$ cat src/rtl/sat_row_pkg.sv
// Shared encodings for the clause-array row.
//   Literal codes : LIT_NONE / LIT_POS / LIT_NEG (2 bits per slot)
//   Value codes   : {val[1:0], implied}; val VAL_FREE = unassigned, VAL_CONFL = conflict mark
//   Row lifecycle : row_state_t {EMPTY, LOADING, READY}
//   Free count    : FC_NONE / FC_ONE / FC_MANY (saturating, two or more -> FC_MANY)
package sat_row_pkg;

  localparam logic [1:0] LIT_NONE  = 2'b00;
  localparam logic [1:0] LIT_POS   = 2'b01;
  localparam logic [1:0] LIT_NEG   = 2'b10;

  localparam logic [1:0] VAL_FREE  = 2'b00;
  localparam logic [1:0] VAL_CONFL = 2'b11;

  localparam logic [1:0] FC_NONE   = 2'b00;
  localparam logic [1:0] FC_ONE    = 2'b01;
  localparam logic [1:0] FC_MANY   = 2'b11;

  typedef enum logic [1:0] {
    EMPTY   = 2'b00,
    LOADING = 2'b01,
    READY   = 2'b10
  } row_state_t;

endpackage

$ cat src/rtl/lit_slot.sv
// One literal slot of a clause row, tied to one variable column.
// Holds the stored literal and its "this row implied the column" flag, classifies the
// slot (participating / free / true / conflicting) and ORs its drive into the column's
// downward value chain.
//   clk, rst          : clock, asynchronous active-low reset
//   i_wr, i_lit       : write this slot (already gated by row state and index)
//   i_clr             : free the row
//   i_value           : column value {val, implied}
//   i_down / o_down   : value chain from above / to below
//   i_unit            : row is unit and implication is enabled
//   i_conf_drv        : drive the conflict mark on participating columns
//   i_apply_imply     : implication phase strobe
//   i_apply_bkt       : backtrack phase strobe
//   o_lit, o_implied  : stored state
//   o_part, o_free, o_true, o_confl, o_first_imply : slot classification
module lit_slot
  import sat_row_pkg::*;
(
  input  logic       clk,
  input  logic       rst,
  input  logic       i_wr,
  input  logic [1:0] i_lit,
  input  logic       i_clr,
  input  logic [2:0] i_value,
  input  logic [2:0] i_down,
  input  logic       i_unit,
  input  logic       i_conf_drv,
  input  logic       i_apply_imply,
  input  logic       i_apply_bkt,
  output logic [1:0] o_lit,
  output logic       o_implied,
  output logic       o_part,
  output logic       o_free,
  output logic       o_true,
  output logic       o_confl,
  output logic [2:0] o_down,
  output logic       o_first_imply
);

  logic [1:0] r_lit;
  logic       r_implied;
  logic [1:0] w_val;
  logic [2:0] w_drive;

  assign w_val   = i_value[2:1];
  assign o_part  = (r_lit != LIT_NONE);
  assign o_free  = o_part && (w_val == VAL_FREE);
  assign o_true  = o_part && (w_val == r_lit);
  assign o_confl = o_part && r_implied && (w_val == VAL_CONFL);

  // The unit row only ever has one free slot, so at most one slot implies.
  always_comb begin
    w_drive = 3'b000;
    if (i_unit && o_free) begin
      w_drive = {r_lit, 1'b1};
    end else if (i_conf_drv && o_part) begin
      w_drive = {VAL_CONFL, 1'b0};
    end
  end

  assign o_down = i_down | w_drive;

  // Only the first row to change the chain claims the implication.
  assign o_first_imply = i_apply_imply && i_unit && o_free && (o_down != i_down);

  always_ff @(posedge clk or negedge rst) begin
    if (!rst) begin
      r_lit     <= LIT_NONE;
      r_implied <= 1'b0;
    end else if (i_clr) begin
      r_lit     <= LIT_NONE;
      r_implied <= 1'b0;
    end else begin
      if (i_wr) begin
        r_lit <= i_lit;
      end
      if (o_first_imply) begin
        r_implied <= 1'b1;
      end else if (i_wr || (i_apply_bkt && o_part && !i_value[0])) begin
        r_implied <= 1'b0;
      end
    end
  end

  assign o_lit     = r_lit;
  assign o_implied = r_implied;

endmodule

$ cat src/rtl/clause_row.sv
// One complete clause of the clause array: NUM_LIT literal slots plus clause-level logic
// (satisfaction, free count, unit implication, max level, conflict detection, lifecycle
// FSM and a saturating activity counter for learnt-clause replacement).
//   clk, rst                          : clock, asynchronous active-low reset
//   var_value_i, var_lvl_i            : per-column value and level
//   var_value_down_i/_o               : per-column value chain, through this row
//   var_lvl_down_i/_o                 : per-column level chain, through this row
//   wr_i, wr_idx_i, lit_i, wr_done_i  : clause load interface
//   clr_i                             : free the row
//   lit_o                             : stored literals
//   imp_drv_i, conflict_c_drv_i       : drive enables
//   apply_imply_i, apply_analyze_i, apply_bkt_i, decay_i : phase strobes
//   csat_o, freecnt_o, conflict_c_o, all_lit_false_o, cmax_lvl_o : clause status
//   state_o, activity_o               : lifecycle state, activity
module clause_row
  import sat_row_pkg::*;
#(
  parameter int unsigned NUM_LIT   = 8,
  parameter int unsigned WIDTH_LVL = 16,
  parameter int unsigned ACT_W     = 8
) (
  input  logic                         clk,
  input  logic                         rst,
  input  logic [3*NUM_LIT-1:0]         var_value_i,
  input  logic [3*NUM_LIT-1:0]         var_value_down_i,
  output logic [3*NUM_LIT-1:0]         var_value_down_o,
  input  logic [WIDTH_LVL*NUM_LIT-1:0] var_lvl_i,
  input  logic [WIDTH_LVL*NUM_LIT-1:0] var_lvl_down_i,
  output logic [WIDTH_LVL*NUM_LIT-1:0] var_lvl_down_o,
  input  logic                         wr_i,
  input  logic [$clog2(NUM_LIT)-1:0]   wr_idx_i,
  input  logic [1:0]                   lit_i,
  input  logic                         wr_done_i,
  input  logic                         clr_i,
  output logic [2*NUM_LIT-1:0]         lit_o,
  input  logic                         imp_drv_i,
  input  logic                         conflict_c_drv_i,
  input  logic                         apply_imply_i,
  input  logic                         apply_analyze_i,
  input  logic                         apply_bkt_i,
  input  logic                         decay_i,
  output logic                         csat_o,
  output logic [1:0]                   freecnt_o,
  output logic                         conflict_c_o,
  output logic                         all_lit_false_o,
  output logic [WIDTH_LVL-1:0]         cmax_lvl_o,
  output logic [1:0]                   state_o,
  output logic [ACT_W-1:0]             activity_o
);

  localparam int unsigned IdxW = $clog2(NUM_LIT);

  row_state_t           r_state, w_state_next;
  logic [ACT_W-1:0]     r_act, w_act_base, w_act_next;

  logic [NUM_LIT-1:0]   w_part, w_free, w_true, w_confl, w_first, w_implied;
  logic                 w_ready, w_any_true, w_any_free, w_multi_free, w_unit, w_wr_ok;
  logic [WIDTH_LVL-1:0] w_cmax;

  assign w_ready = (r_state == READY);
  assign w_wr_ok = wr_i && !clr_i && !w_ready;

  for (genvar g = 0; g < NUM_LIT; g++) begin : g_slot
    lit_slot u_slot (
      .clk           (clk),
      .rst           (rst),
      .i_wr          (w_wr_ok && (wr_idx_i == IdxW'(g))),
      .i_lit         (lit_i),
      .i_clr         (clr_i),
      .i_value       (var_value_i[3*g +: 3]),
      .i_down        (var_value_down_i[3*g +: 3]),
      .i_unit        (w_unit),
      .i_conf_drv    (conflict_c_drv_i),
      .i_apply_imply (apply_imply_i),
      .i_apply_bkt   (apply_bkt_i),
      .o_lit         (lit_o[2*g +: 2]),
      .o_implied     (w_implied[g]),
      .o_part        (w_part[g]),
      .o_free        (w_free[g]),
      .o_true        (w_true[g]),
      .o_confl       (w_confl[g]),
      .o_down        (var_value_down_o[3*g +: 3]),
      .o_first_imply (w_first[g])
    );

    assign var_lvl_down_o[WIDTH_LVL*g +: WIDTH_LVL] =
        w_first[g] ? w_cmax : var_lvl_down_i[WIDTH_LVL*g +: WIDTH_LVL];
  end

  // Clearing the lowest set bit leaves something iff two or more slots are free.
  assign w_any_true   = |w_true;
  assign w_any_free   = |w_free;
  assign w_multi_free = |(w_free & (w_free - NUM_LIT'(1)));
  assign freecnt_o    = w_multi_free ? FC_MANY : (w_any_free ? FC_ONE : FC_NONE);

  assign csat_o          = w_ready && w_any_true;
  assign all_lit_false_o = w_ready && !w_any_true && !w_any_free;
  assign w_unit          = w_ready && !w_any_true && (freecnt_o == FC_ONE) && imp_drv_i;
  assign conflict_c_o    = w_ready && |(w_confl & w_implied);

  // Max level over assigned participating literals.
  always_comb begin
    w_cmax = '0;
    for (int i = 0; i < NUM_LIT; i++) begin
      if (w_part[i] && !w_free[i] && (var_lvl_i[WIDTH_LVL*i +: WIDTH_LVL] > w_cmax)) begin
        w_cmax = var_lvl_i[WIDTH_LVL*i +: WIDTH_LVL];
      end
    end
  end
  assign cmax_lvl_o = w_cmax;

  always_comb begin
    w_state_next = r_state;
    if (clr_i) begin
      w_state_next = EMPTY;
    end else begin
      case (r_state)
        EMPTY:   if (wr_i)      w_state_next = LOADING;
        LOADING: if (wr_done_i) w_state_next = READY;
        default: ;
      endcase
    end
  end

  // Decay halves first; a concurrent bump is then applied with saturation.
  always_comb begin
    w_act_base = decay_i ? (r_act >> 1) : r_act;
    w_act_next = w_act_base;
    if (apply_analyze_i && conflict_c_o && (w_act_base != {ACT_W{1'b1}})) begin
      w_act_next = w_act_base + ACT_W'(1);
    end
  end

  always_ff @(posedge clk or negedge rst) begin
    if (!rst) begin
      r_state <= EMPTY;
      r_act   <= '0;
    end else begin
      r_state <= w_state_next;
      r_act   <= clr_i ? '0 : w_act_next;
    end
  end

  assign state_o    = r_state;
  assign activity_o = r_act;

endmodule
$ cat config.mk
export PLATFORM = asap7
export DESIGN_NAME = clause_row
export DESIGN_NICKNAME = d
export VERILOG_FILES = /design/src/rtl/sat_row_pkg.sv /design/src/rtl/lit_slot.sv /design/src/rtl/clause_row.sv
export SDC_FILE = /design/constraint.sdc
export NUM_CORES = 1
export LEC_CHECK = 0
export CORE_UTILIZATION = 29
export CORNER = WC
export CTS_BUF_LIST = BUFx8_ASAP7_75t_R
export CTS_CLUSTER_DIAMETER = 10
export DETAILED_ROUTE_END_ITERATION = 10
export DONT_BUFFER_PORTS = 1
export SYNTH_ARGS = -nofsm -noshare
export SYNTH_HDL_FRONTEND = slang
export SYNTH_SLANG_ARGS = --single-unit
$ cat constraint.sdc
# times in ps, capacitances in fF
create_clock -name clk -period 8840 [get_ports clk]
set_input_delay 884 -clock clk [delete_from_list [all_inputs] [get_ports clk]]
set_output_delay 884 -clock clk [all_outputs]
set_load 5 [all_outputs]
==> results of run 1 <==
[area by class of cell]
cell class,instances,share of cell area
clock buffer,6,0.005291
clock inverter,2,0.0007349
inverter,216,0.04762
multi-input combinational,1499,0.8352
sequential,34,0.06497
tap,241,0.03542
tie,34,0.007496
timing repair buffer,8,0.003307
[critical path: cells and delay by family]
family	cells	cell delay, ps
AO/OA/AOI/OAI	21	1620
AND/OR/NAND/NOR	17	1051
buffers and inverters	3	300
XOR/XNOR	3	179
[worst max path at each step]
stage | slack, ps | end | depth (start not counted)
floorplan | 4646 | var_lvl_down_o[110] | 49
global placement | 3935 | var_lvl_down_o[97] | 44
detailed placement | 3872 | var_lvl_down_o[32] | 44
CTS | 3872 | var_lvl_down_o[32] | 44
global route | 3705 | var_lvl_down_o[96] | 44
finish | 3800 | var_lvl_down_o[97] | 44
[report_power, final]
| group | switching, µW | total, µW | internal (µW) |
|---|---|---|---|
| clock network | 1.44 | 3.33 | 1.87 |
| registers | 0.202 | 2.51 | 2.24 |
| logic | 12.9 | 24.9 | 9.89 |
[through the flow]
stage	worst slack [ps]	utilization	total power, µW	cells
2_1_floorplan	4646	-	25.92	1914
3_3_place_gp	3935	0.2911	27.08	2032
3_5_place_dp	3872	0.2911	27.26	2032
4_1_cts	3872	0.2929	30.60	2040
5_1_grt	3705	0.2929	31.69	2040
6_report	3800	0.2929	30.75	2040
[kinds of logic (layout without fill, tap and decap cells)]
kind of cell,count (synthesis),in the layout,synth area share
AO/OA/AOI/OAI,772,772,0.4619
other,1,34,0.0002201
adder cells (fa/ha/maj),23,23,0.01519
flip-flops,34,34,0.06485
AND/OR/NAND/NOR,618,618,0.2868
XOR/XNOR,86,86,0.06977
buffers and inverters,347,232,0.1012
[sequential cells by signal, summed over array words and instances (netlist names)]
| signal | flops |
|---|---|
| state_o | 2 |
| g_slot.u_slot.o_implied | 8 |
| g_slot.u_slot.o_lit | 16 |
| activity_o | 8 |
[metal layers]
layer,up-vias,wire (µm),global-route usage
M7,-,23,0.003086
M6,8,60,0.007533
M5,36,518,0.03801
M4,393,1434,0.07082
M3,1916,3269,0.1979
M2,10070,2466,0.2269
M1,6668,-,-
[cells in the mapped netlist (48+ instances only)]
master / count / area, µm²
AND2x2: 84 / 7.348
AND3x1: 74 / 6.474
AND4x1: 48 / 4.899
AO21x1: 254 / 22.22
BUFx2: 88 / 6.415
INVx1: 216 / 9.448
NAND2x1: 108 / 9.448
OA211x2: 72 / 8.398
OA21x2: 124 / 12.66
OA22x2: 102 / 14.87
OR2x2: 85 / 7.436
OR3x1: 113 / 9.885
XNOR2x2: 55 / 8.821
==> impl_results.md, run 1 <==
- Die Height: 28.18 µm
- Clk sinks: 34
- Critical R2R Capture: g_slot[0].u_slot.o_implied$_DFFE_PN0P_
- Drt first-iter violations: 489
- ANT nets after route: 0
- First-pass GRT wire length: 10.68 mm
- Count of pins over their slew limit: 0
- Post-cts sizing count: 0
- WHS: approximately 110 ps
- Vias in the first global route: 16310
- Grt total ovfl: 0
- Slew @ Worst Pin: between 300 and 400 ps
- # setup viols final: 0
- Worst R2R Setup Slack: 7744 ps
- Syn_area_per_cell: approximately 0.11 µm²
- Initial Util: 0.2934
- Routability congestion estimate: roughly 0.63
- Layout fillers: roughly 3200
- Max Cap Viol: 0
- Yosys reg bits: 34
- Total of warnings raised by yosys: 1
- All-Layer GR Usage: 0.1093
- Area Growth Syn to Fin: -0.1761%
- Path depth of the worst reg2reg path: 16
- Synth Flop Type: DFFASRHQNx1
- Area occupied by multi-input gates: between 150 and 200 µm²
- Core area: 677.4 µm²
- Routed WL: 7.774 mm
- FF/Latch Area: between 10 and 15 µm²
- Proportion of layout cells with a drive suffix above 1: 0.3580
- Hold Violations, Final: 0
- Hold endpoint: activity_o[7]$_DFF_PN0_
- Hold Path Origin: activity_o[7]$_DFF_PN0_
- Hold Path Depth: 2
- Post-synth cell types: 49
- H-tree depth: 2
- CP startpoint kind: primary input
- Post-synth ARST share: 1.000
- Largest net degree at the start of global routing: between 100 and 150
- Peak supply drop: 0.09956 mV
- Fin crit period: 5040 ps
- Mapped Area: 198.7 µm²
- Clk pin slew, worst setup/hold paths: 24 ps
- Max incr delay on CP: ~160 ps
- Hold buffer count at cts: 0
- Vias: 19090
- Pwr Density: 155.0 mW/mm²
- Setup crit end kind: output pin
- Status: finished, final reports clean
- Cell row count: 96
- Placed standard-cell area: 197.2 µm²
- Hold Crit Class: reg2reg
- Port Buffers: 0
- Io pins: 519
- Most frequent cells in the layout: AO21x1 (254), INVx1 (216), OA21x2 (124), OR3x1 (113), NAND2x1 (108)
- Commonest non-fill, non-tap cell in the layout: AO21x1
- Post-Syn Instances: ~1900
- Die area: 794.0 µm²
- Vias per cell: 9.360
- Crit path top cell by count: AO21x1
- Dpl hpwl: 6.656 mm
- Crit-path max FO: 112
- Tcrit/Tclk final: 0.5701
- Worst path slowest cell: AO21x1
- Critical Path AT: 4156 ps
- Slew HR: 0.04551
- RSZ-0062 raised after global routing: no
- R2R Path Start: g_slot[0].u_slot.o_lit[1]$_DFFE_PN0P_
- Critical path class: in2out
- CTS Buffer Depth: 2
- Postcts setup bufs: 0
- CP startpoint: var_value_i[1]
- Setup TNS Final: 0 ps
- NumNets Final: 2118
- DRC: 0
- CTS root buf: BUFx8
- WP data required: 7956 ps
- Drt pass-1 iters: 6
- Sequential fraction of the synthesis area: 0.06485
- CTS Buf Count: 5
- Drt wl/cell: 3.811 µm
- Worst-Skew Late Latency: 69 ps
- Fmax: about 200 MHz
- CTS tree: built
- Fin area: 198.4 µm²
- # diodes: 0
- Lkg Pwr: 2.208 µW
- Die width: ~28 µm
- Final Skew: 3.717 ps
Power figures use the tool's default switching activity.
==> inputs of run 2 (changes only) <==
clock period = 4740 ps   (was 8840 ps; I/O delays follow)
==> impl_results.md, run 2 (same netlist as run 1, synthesis figures left out) <==
- H-tree depth: 2 (unchanged)
- Critical Path AT: 3731 ps (-425 ps)
- Routed WL: 7.740 mm (-0.44%)
- Core area: 677.4 µm² (unchanged)
- Critical path class: in2out
- Wire length on M3: 3.255 mm (-0.43%)
- Setup TNS Final: 0 ps (unchanged)
- Hold buffer count at cts: 0 (unchanged)
- Peak supply drop: 0.1940 mV (+95%)
- First-pass GRT wire length: 10.63 mm (-0.51%)
- Worst slack, placed: 607.7 ps (-3265 ps)
- Die width: 28.18 µm (unchanged)
- Postcts setup bufs: 0 (unchanged)
- Fin area: 198.2 µm² (about the same)
- Worst-Skew Late Latency: 68 ps (about the same)
- CP startpoint kind: primary input
- Routability congestion estimate: 0.6310 (+0.17%)
- WP data required: 4266 ps (-3690 ps)
- All-Layer GR Usage: 0.1088 (-0.0005742)
- Commonest non-fill, non-tap cell in the layout: AO21x1
- Port Buffers: 0 (unchanged)
- Grt total ovfl: 0 (unchanged)
- Initial Util: 0.2934 (unchanged)
- Vias in the first global route: 15920 (-2.4%)
- Clk sinks: 34 (unchanged)
- Placed standard-cell area: 197.2 µm² (unchanged)
- WHS: 114.5 ps (-0.06200 ps)
- Vias: 19040 (-0.26%)
- Hold Crit Class: reg2reg
- # setup viols final: 0 (unchanged)
- Lkg Pwr: 2.204 µW (-0.17%)
- Proportion of layout cells with a drive suffix above 1: 0.3569 (-0.001112)
- Fmax: 237.8 MHz
- # diodes: 0 (unchanged)
- Post-Layout Cell Count: 2040 (unchanged)
- Cell row count: 96 (unchanged)
- Max FFs per register: 16 (unchanged)
- ANT nets after route: 0 (unchanged)
- Final Skew: 4.217 ps (+0.4997 ps)
- CTS root buf: BUFx8
- M2 Wirelength: 2.449 mm (-0.69%)
- CTS tree: built
- Drt pass-1 iters: 4 (-2)
- Most frequent cells in the layout: AO21x1 (254), INVx1 (218), OA21x2 (124), OR3x1 (113), NAND2x1 (108)
- Post-cts sizing count: 0 (unchanged)
- Fin crit period: roughly 4200 ps
- NumNets Final: 2118 (unchanged)
- CP bufs+invs: 3 (unchanged)
- Crit-path max FO: 112 (unchanged)
- RSZ-0062 raised after global routing: no
- CTS Buf Count: 5 (unchanged)
- Io pins: 519 (unchanged)
- Count of pins over their slew limit: 0 (unchanged)
- Status: finished, final reports clean
- Setup crit end kind: output pin
- Dpl hpwl: 6.633 mm (-0.34%)
- Pwr Density: 276.2 mW/mm² (+78%)
- Tcrit/Tclk final: 0.8871
- Inst Count DP: 2032 (unchanged)
- Worst R2R Setup Slack: 3648 ps (-4096 ps)
- Die area: 794.0 µm² (unchanged)
- M4 WL: 1.464 mm (+2.1%)
- Slew HR: 0.1546 (+0.1091)
- Area Growth Syn to Fin: -0.2566% (about the same)
- Worst path slowest cell: AO21x1
- CTS Buffer Depth: 2 (unchanged)
- Final WS setup: 535.1 ps (-3265 ps)
- Slew @ Worst Pin: 270.5 ps (-34.90 ps)
- Vias per cell: 9.335 (-0.26%)
- Largest net degree at the start of global routing: 113 (unchanged)
- Die Height: 28.18 µm (unchanged)
- Max Cap Viol: 0 (unchanged)
- Top Layer Used: M7
- Drt first-iter violations: 555 (+13%)
- Clk pin slew, worst setup/hold paths: 24 ps (about the same)
- Drt wl/cell: 3.794 µm (-0.44%)
- DRC: 0 (unchanged)
- Hold Violations, Final: 0 (unchanged)
- Delay-heaviest family, CP: compound AO/OA/AOI/OAI gates
- Max incr delay on CP: 157 ps (about the same)
run 2: cell types whose count changed in the layout (fill, tap and decap cells not counted):
| cell | change |
|---|---|
| INVx2 | -1 |
| INVx1 | +2 |
| INVx4 | -1 |
| INVx3 | +1 |
| BUFx8 | -1 |
run 2: worst paths after layout:
check,end,from,cells past startpoint
max in group asynchronous,g_slot[3].u_slot.o_lit[1]$_DFFE_PN0P_,rst,0
max reg2reg,g_slot[0].u_slot.o_implied$_DFFE_PN0P_,g_slot[0].u_slot.o_lit[1]$_DFFE_PN0P_,16
min in group asynchronous,activity_o[2]$_DFF_PN0_,rst,0
min reg2reg,activity_o[7]$_DFF_PN0_,activity_o[7]$_DFF_PN0_,2
min,activity_o[7]$_DFF_PN0_,activity_o[7]$_DFF_PN0_,2
max,var_lvl_down_o[32],var_value_i[1],44
run 2: report_power, final:
group / switching (µW) / leakage [µW] / total, µW / internal [µW]
clock: 2.55 / 0.0183 / 5.50 / 2.93
combinational: 24.1 / 2.12 / 44.6 / 18.4
sequential: 0.370 / 0.0640 / 4.62 / 4.19
run 2: metal layers:
metal | up-vias | track usage
M5 | 32 | 0.03650
M4 | 399 | 0.07527
M6 | 6 | 0.005980
M2 | 10020 | 0.2246
M7 | - | 0.0007015
M3 | 1917 | 0.1971
M1 | 6668 | -
run 2: per-stage QoR:
stage,utilization,total power (µW)
3_5_place_dp,0.2911,48.92
2_1_floorplan,-,46.24
6_report,0.2926,54.75
3_3_place_gp,0.2911,48.61
4_1_cts,0.2926,54.50
5_1_grt,0.2926,56.46
run 2: final cells by class:
cell class	instances	area (µm²)
Clock inverter	3	0.1604
Fill cell	3166	479.2
Sequential cell	34	12.89
Tap cell	241	7.028
Timing Repair Buffer	8	0.6561
Multi-Input combinational cell	1499	165.7
Clock buffer	5	0.8748
Inverter	216	9.448
Tie cell	34	1.487
run 2: worst register-to-register path, stage by stage (launching register included):
cell	delay (ps)
DFFASRHQNx1	143
NAND2x2	86
AND2x2	65
OR2x2	41
OR3x1	26
OR2x2	35
OA21x2	32
OA22x2	31
AO21x1	68
OR3x1	43
BUFx2	83
INVx1	65
AND2x2	52
OR3x1	53
AO21x1	42
AOI21x1	121
OA21x2	77
==> inputs of run 3 (changes only) <==
REMOVE_ABC_BUFFERS = 1   (was unset)
==> impl_results.md, run 3 (same netlist as run 1, synthesis figures left out) <==
- Most frequent cells in the layout: AO21x1 (254), INVx1 (217), OA21x2 (124), OR3x1 (113), NAND2x1 (108)
- Drt pass-1 iters: 4 (unchanged)
- Inst Count DP: 2032 (unchanged)
- Postcts setup bufs: 0 (unchanged)
- Count of pins over their slew limit: 0 (unchanged)
- Cell Int Power: 26.06 µW (+1.9%)
- Worst-Skew Late Latency: 67 ps (about the same)
- Setup crit end kind: output pin
- CP startpoint: var_value_i[1]
- Placed standard-cell area: 197.2 µm² (about the same)
- Lkg Pwr: 2.205 µW (about the same)
- Drt first-iter violations: 447 (-19%)
- Post-cts sizing count: 0 (unchanged)
- Final Skew: 3.385 ps (-0.8315 ps)
- Worst Setup EP: var_lvl_down_o[84]
- RSZ-0062 raised after global routing: no
- WP data required: 4266 ps (about the same)
- Fmax: 235.0 MHz (-1.2%)
- Critical Path AT: 3781 ps (+50 ps)
- Port Buffers: 0 (unchanged)
- Path depth of the worst reg2reg path: 15 (-1)
- Max Cap Viol: 0 (unchanged)
- Clock share of power: 0.104 (+0.004)
- Fin area: 198.3 µm² (about the same)
- Die area: 794.0 µm² (unchanged)
- P_sw: 26.96 µW (about the same)
- CTS root buf: BUFx8
- Logic pwr share: 0.812 (-0.003)
- CTS Buf Count: 5 (unchanged)
- # setup viols final: 0 (unchanged)
- Peak supply drop: 0.1186 mV (-39%)
- Area Growth Syn to Fin: -0.2199% (about the same)
- All-Layer GR Usage: 0.1058 (-0.002964)
- CTS tree: built
- NumNets Final: 2118 (unchanged)
- Delay-heaviest family, CP: compound AO/OA/AOI/OAI gates
- Critical R2R Capture: g_slot[0].u_slot.o_implied$_DFFE_PN0P_
- Commonest non-fill, non-tap cell in the layout: AO21x1
- R2R Path Start: g_slot[0].u_slot.o_lit[1]$_DFFE_PN0P_
- Routed WL: 7.514 mm (-2.9%)
- Clk pin slew, worst setup/hold paths: 21 ps (-4 ps)
- Proportion of layout cells with a drive suffix above 1: 0.3574 (+0.0005559)
- Worst path slowest cell: AO21x1
- Core area: 677.4 µm² (unchanged)
- Grt total ovfl: 0 (unchanged)
- WHS: 110.5 ps (-3.961 ps)
- Clk sinks: 34 (unchanged)
- Dpl hpwl: 6.383 mm (-3.8%)
- # diodes: 0 (unchanged)
- CTS Buffer Depth: 2 (unchanged)
- Vias per cell: 9.223 (-1.2%)
- Hold Crit Class: reg2reg
- Sequential power share: 0.084 (about the same)
- CP startpoint kind: primary input
- Max incr delay on CP: 151 ps (-6 ps)
- ANT nets after route: 0 (unchanged)
- Critical path class: in2out
- Die width: 28.18 µm (unchanged)
- H-tree depth: 2 (unchanged)
- Crit-path max FO: 63 (-44%)
- Hold Violations, Final: 0 (unchanged)
- First-pass GRT wire length: 10.36 mm (-2.5%)
- Initial Util: 0.2934 (unchanged)
- Die Height: 28.18 µm (unchanged)
- Worst R2R Setup Slack: 3623 ps (-26 ps)
- Status: finished, final reports clean
- Cell row count: 96 (unchanged)
- Largest net degree at the start of global routing: 64 (-43%)
- Pwr Density: 278.5 mW/mm² (+0.83%)
- Vias in the first global route: 16370 (+2.8%)
- Tot Pwr: 55.22 µW (+0.86%)
- Tcrit/Tclk final: 0.8977 (+0.01058)
- Hold buffer count at cts: 0 (unchanged)
- Crit. path cell count: 45 (+2.3%)
- Sw Ratio: 0.4882 (-0.004681)
- Post-Layout Cell Count: 2040 (unchanged)
- Io pins: 519 (unchanged)
- DRC: 0 (unchanged)
- Drt wl/cell: 3.683 µm (-2.9%)
- CP bufs+invs: 4 (+1)
- Slew HR: 0.1118 (-0.04277)
- Vias: 18810 (-1.2%)
- Routability congestion estimate: 0.6237 (-1.2%)
- Crit path top cell by count: AO21x1
- Slew @ Worst Pin: 284.2 ps (+13.69 ps)
- Max FFs per register: 16 (unchanged)
- Fin crit period: 4255 ps (+50.13 ps)
[run 3: worst min-delay path by stage]
stage | depth (start not counted) | slack [ps] | startpoint | to
CTS | 2 | 109 | activity_o[7]$_DFF_PN0_ | activity_o[7]$_DFF_PN0_
detailed placement | 2 | 109 | activity_o[7]$_DFF_PN0_ | activity_o[7]$_DFF_PN0_
global route | 2 | 113 | activity_o[7]$_DFF_PN0_ | activity_o[7]$_DFF_PN0_
floorplan | 2 | 103 | activity_o[7]$_DFF_PN0_ | activity_o[7]$_DFF_PN0_
global placement | 2 | 108 | activity_o[7]$_DFF_PN0_ | activity_o[7]$_DFF_PN0_
finish | 2 | 110 | activity_o[7]$_DFF_PN0_ | activity_o[7]$_DFF_PN0_
[run 3: power groups by stage]
stage / sequential (µW) / combinational [µW] / clock, µW
2_1_floorplan: 4.63 / 39.4 / 0
5_1_grt: 4.65 / 46.1 / 6.11
6_report: 4.63 / 44.8 / 5.76
4_1_cts: 4.63 / 44.5 / 5.87
3_3_place_gp: 4.71 / 44.1 / 0
3_5_place_dp: 4.72 / 44.4 / 0
[run 3: area by class of cell]
class,instances,area [µm²]
Multi-Input combinational cell,1499,165.7
Clock buffer,6,1.050
Clock inverter,2,0.1021
Inverter,216,9.448
Timing Repair Buffer,8,0.6124
Tap cell,241,7.028
Fill cell,3187,479.1
Sequential cell,34,12.89
Tie cell,34,1.487
[run 3: tightest hold or removal path, delay by kind of cell (launching register included)]
| family | cells | cell delay (ps) |
|---|---|---|
| DFF | 1 | 88 |
| AOI/OAI and AO/OA | 2 | 46 |
[run 3: through the flow]
| stage | utilization | setup TNS, ps | worst slack, ps |
|---|---|---|---|
| final | 0.2927 | 0 | 485.0 |
| after global routing | 0.2927 | 0 | 377.1 |
| after CTS | 0.2927 | 0 | 508.5 |
| after floorplan | - | -2847 | -98.61 |
| after global placement | 0.2910 | 0 | 557.4 |
| after detailed placement | 0.2910 | 0 | 512.1 |
[run 3: per-layer routing]
layer,wire (µm),GRT usage,share of wire
M7,2,0,0.00027
M6,0,0,0
M5,739,0.05915,0.098
M2,2165,0.1960,0.29
M3,3452,0.2127,0.46
M4,1154,0.05165,0.15
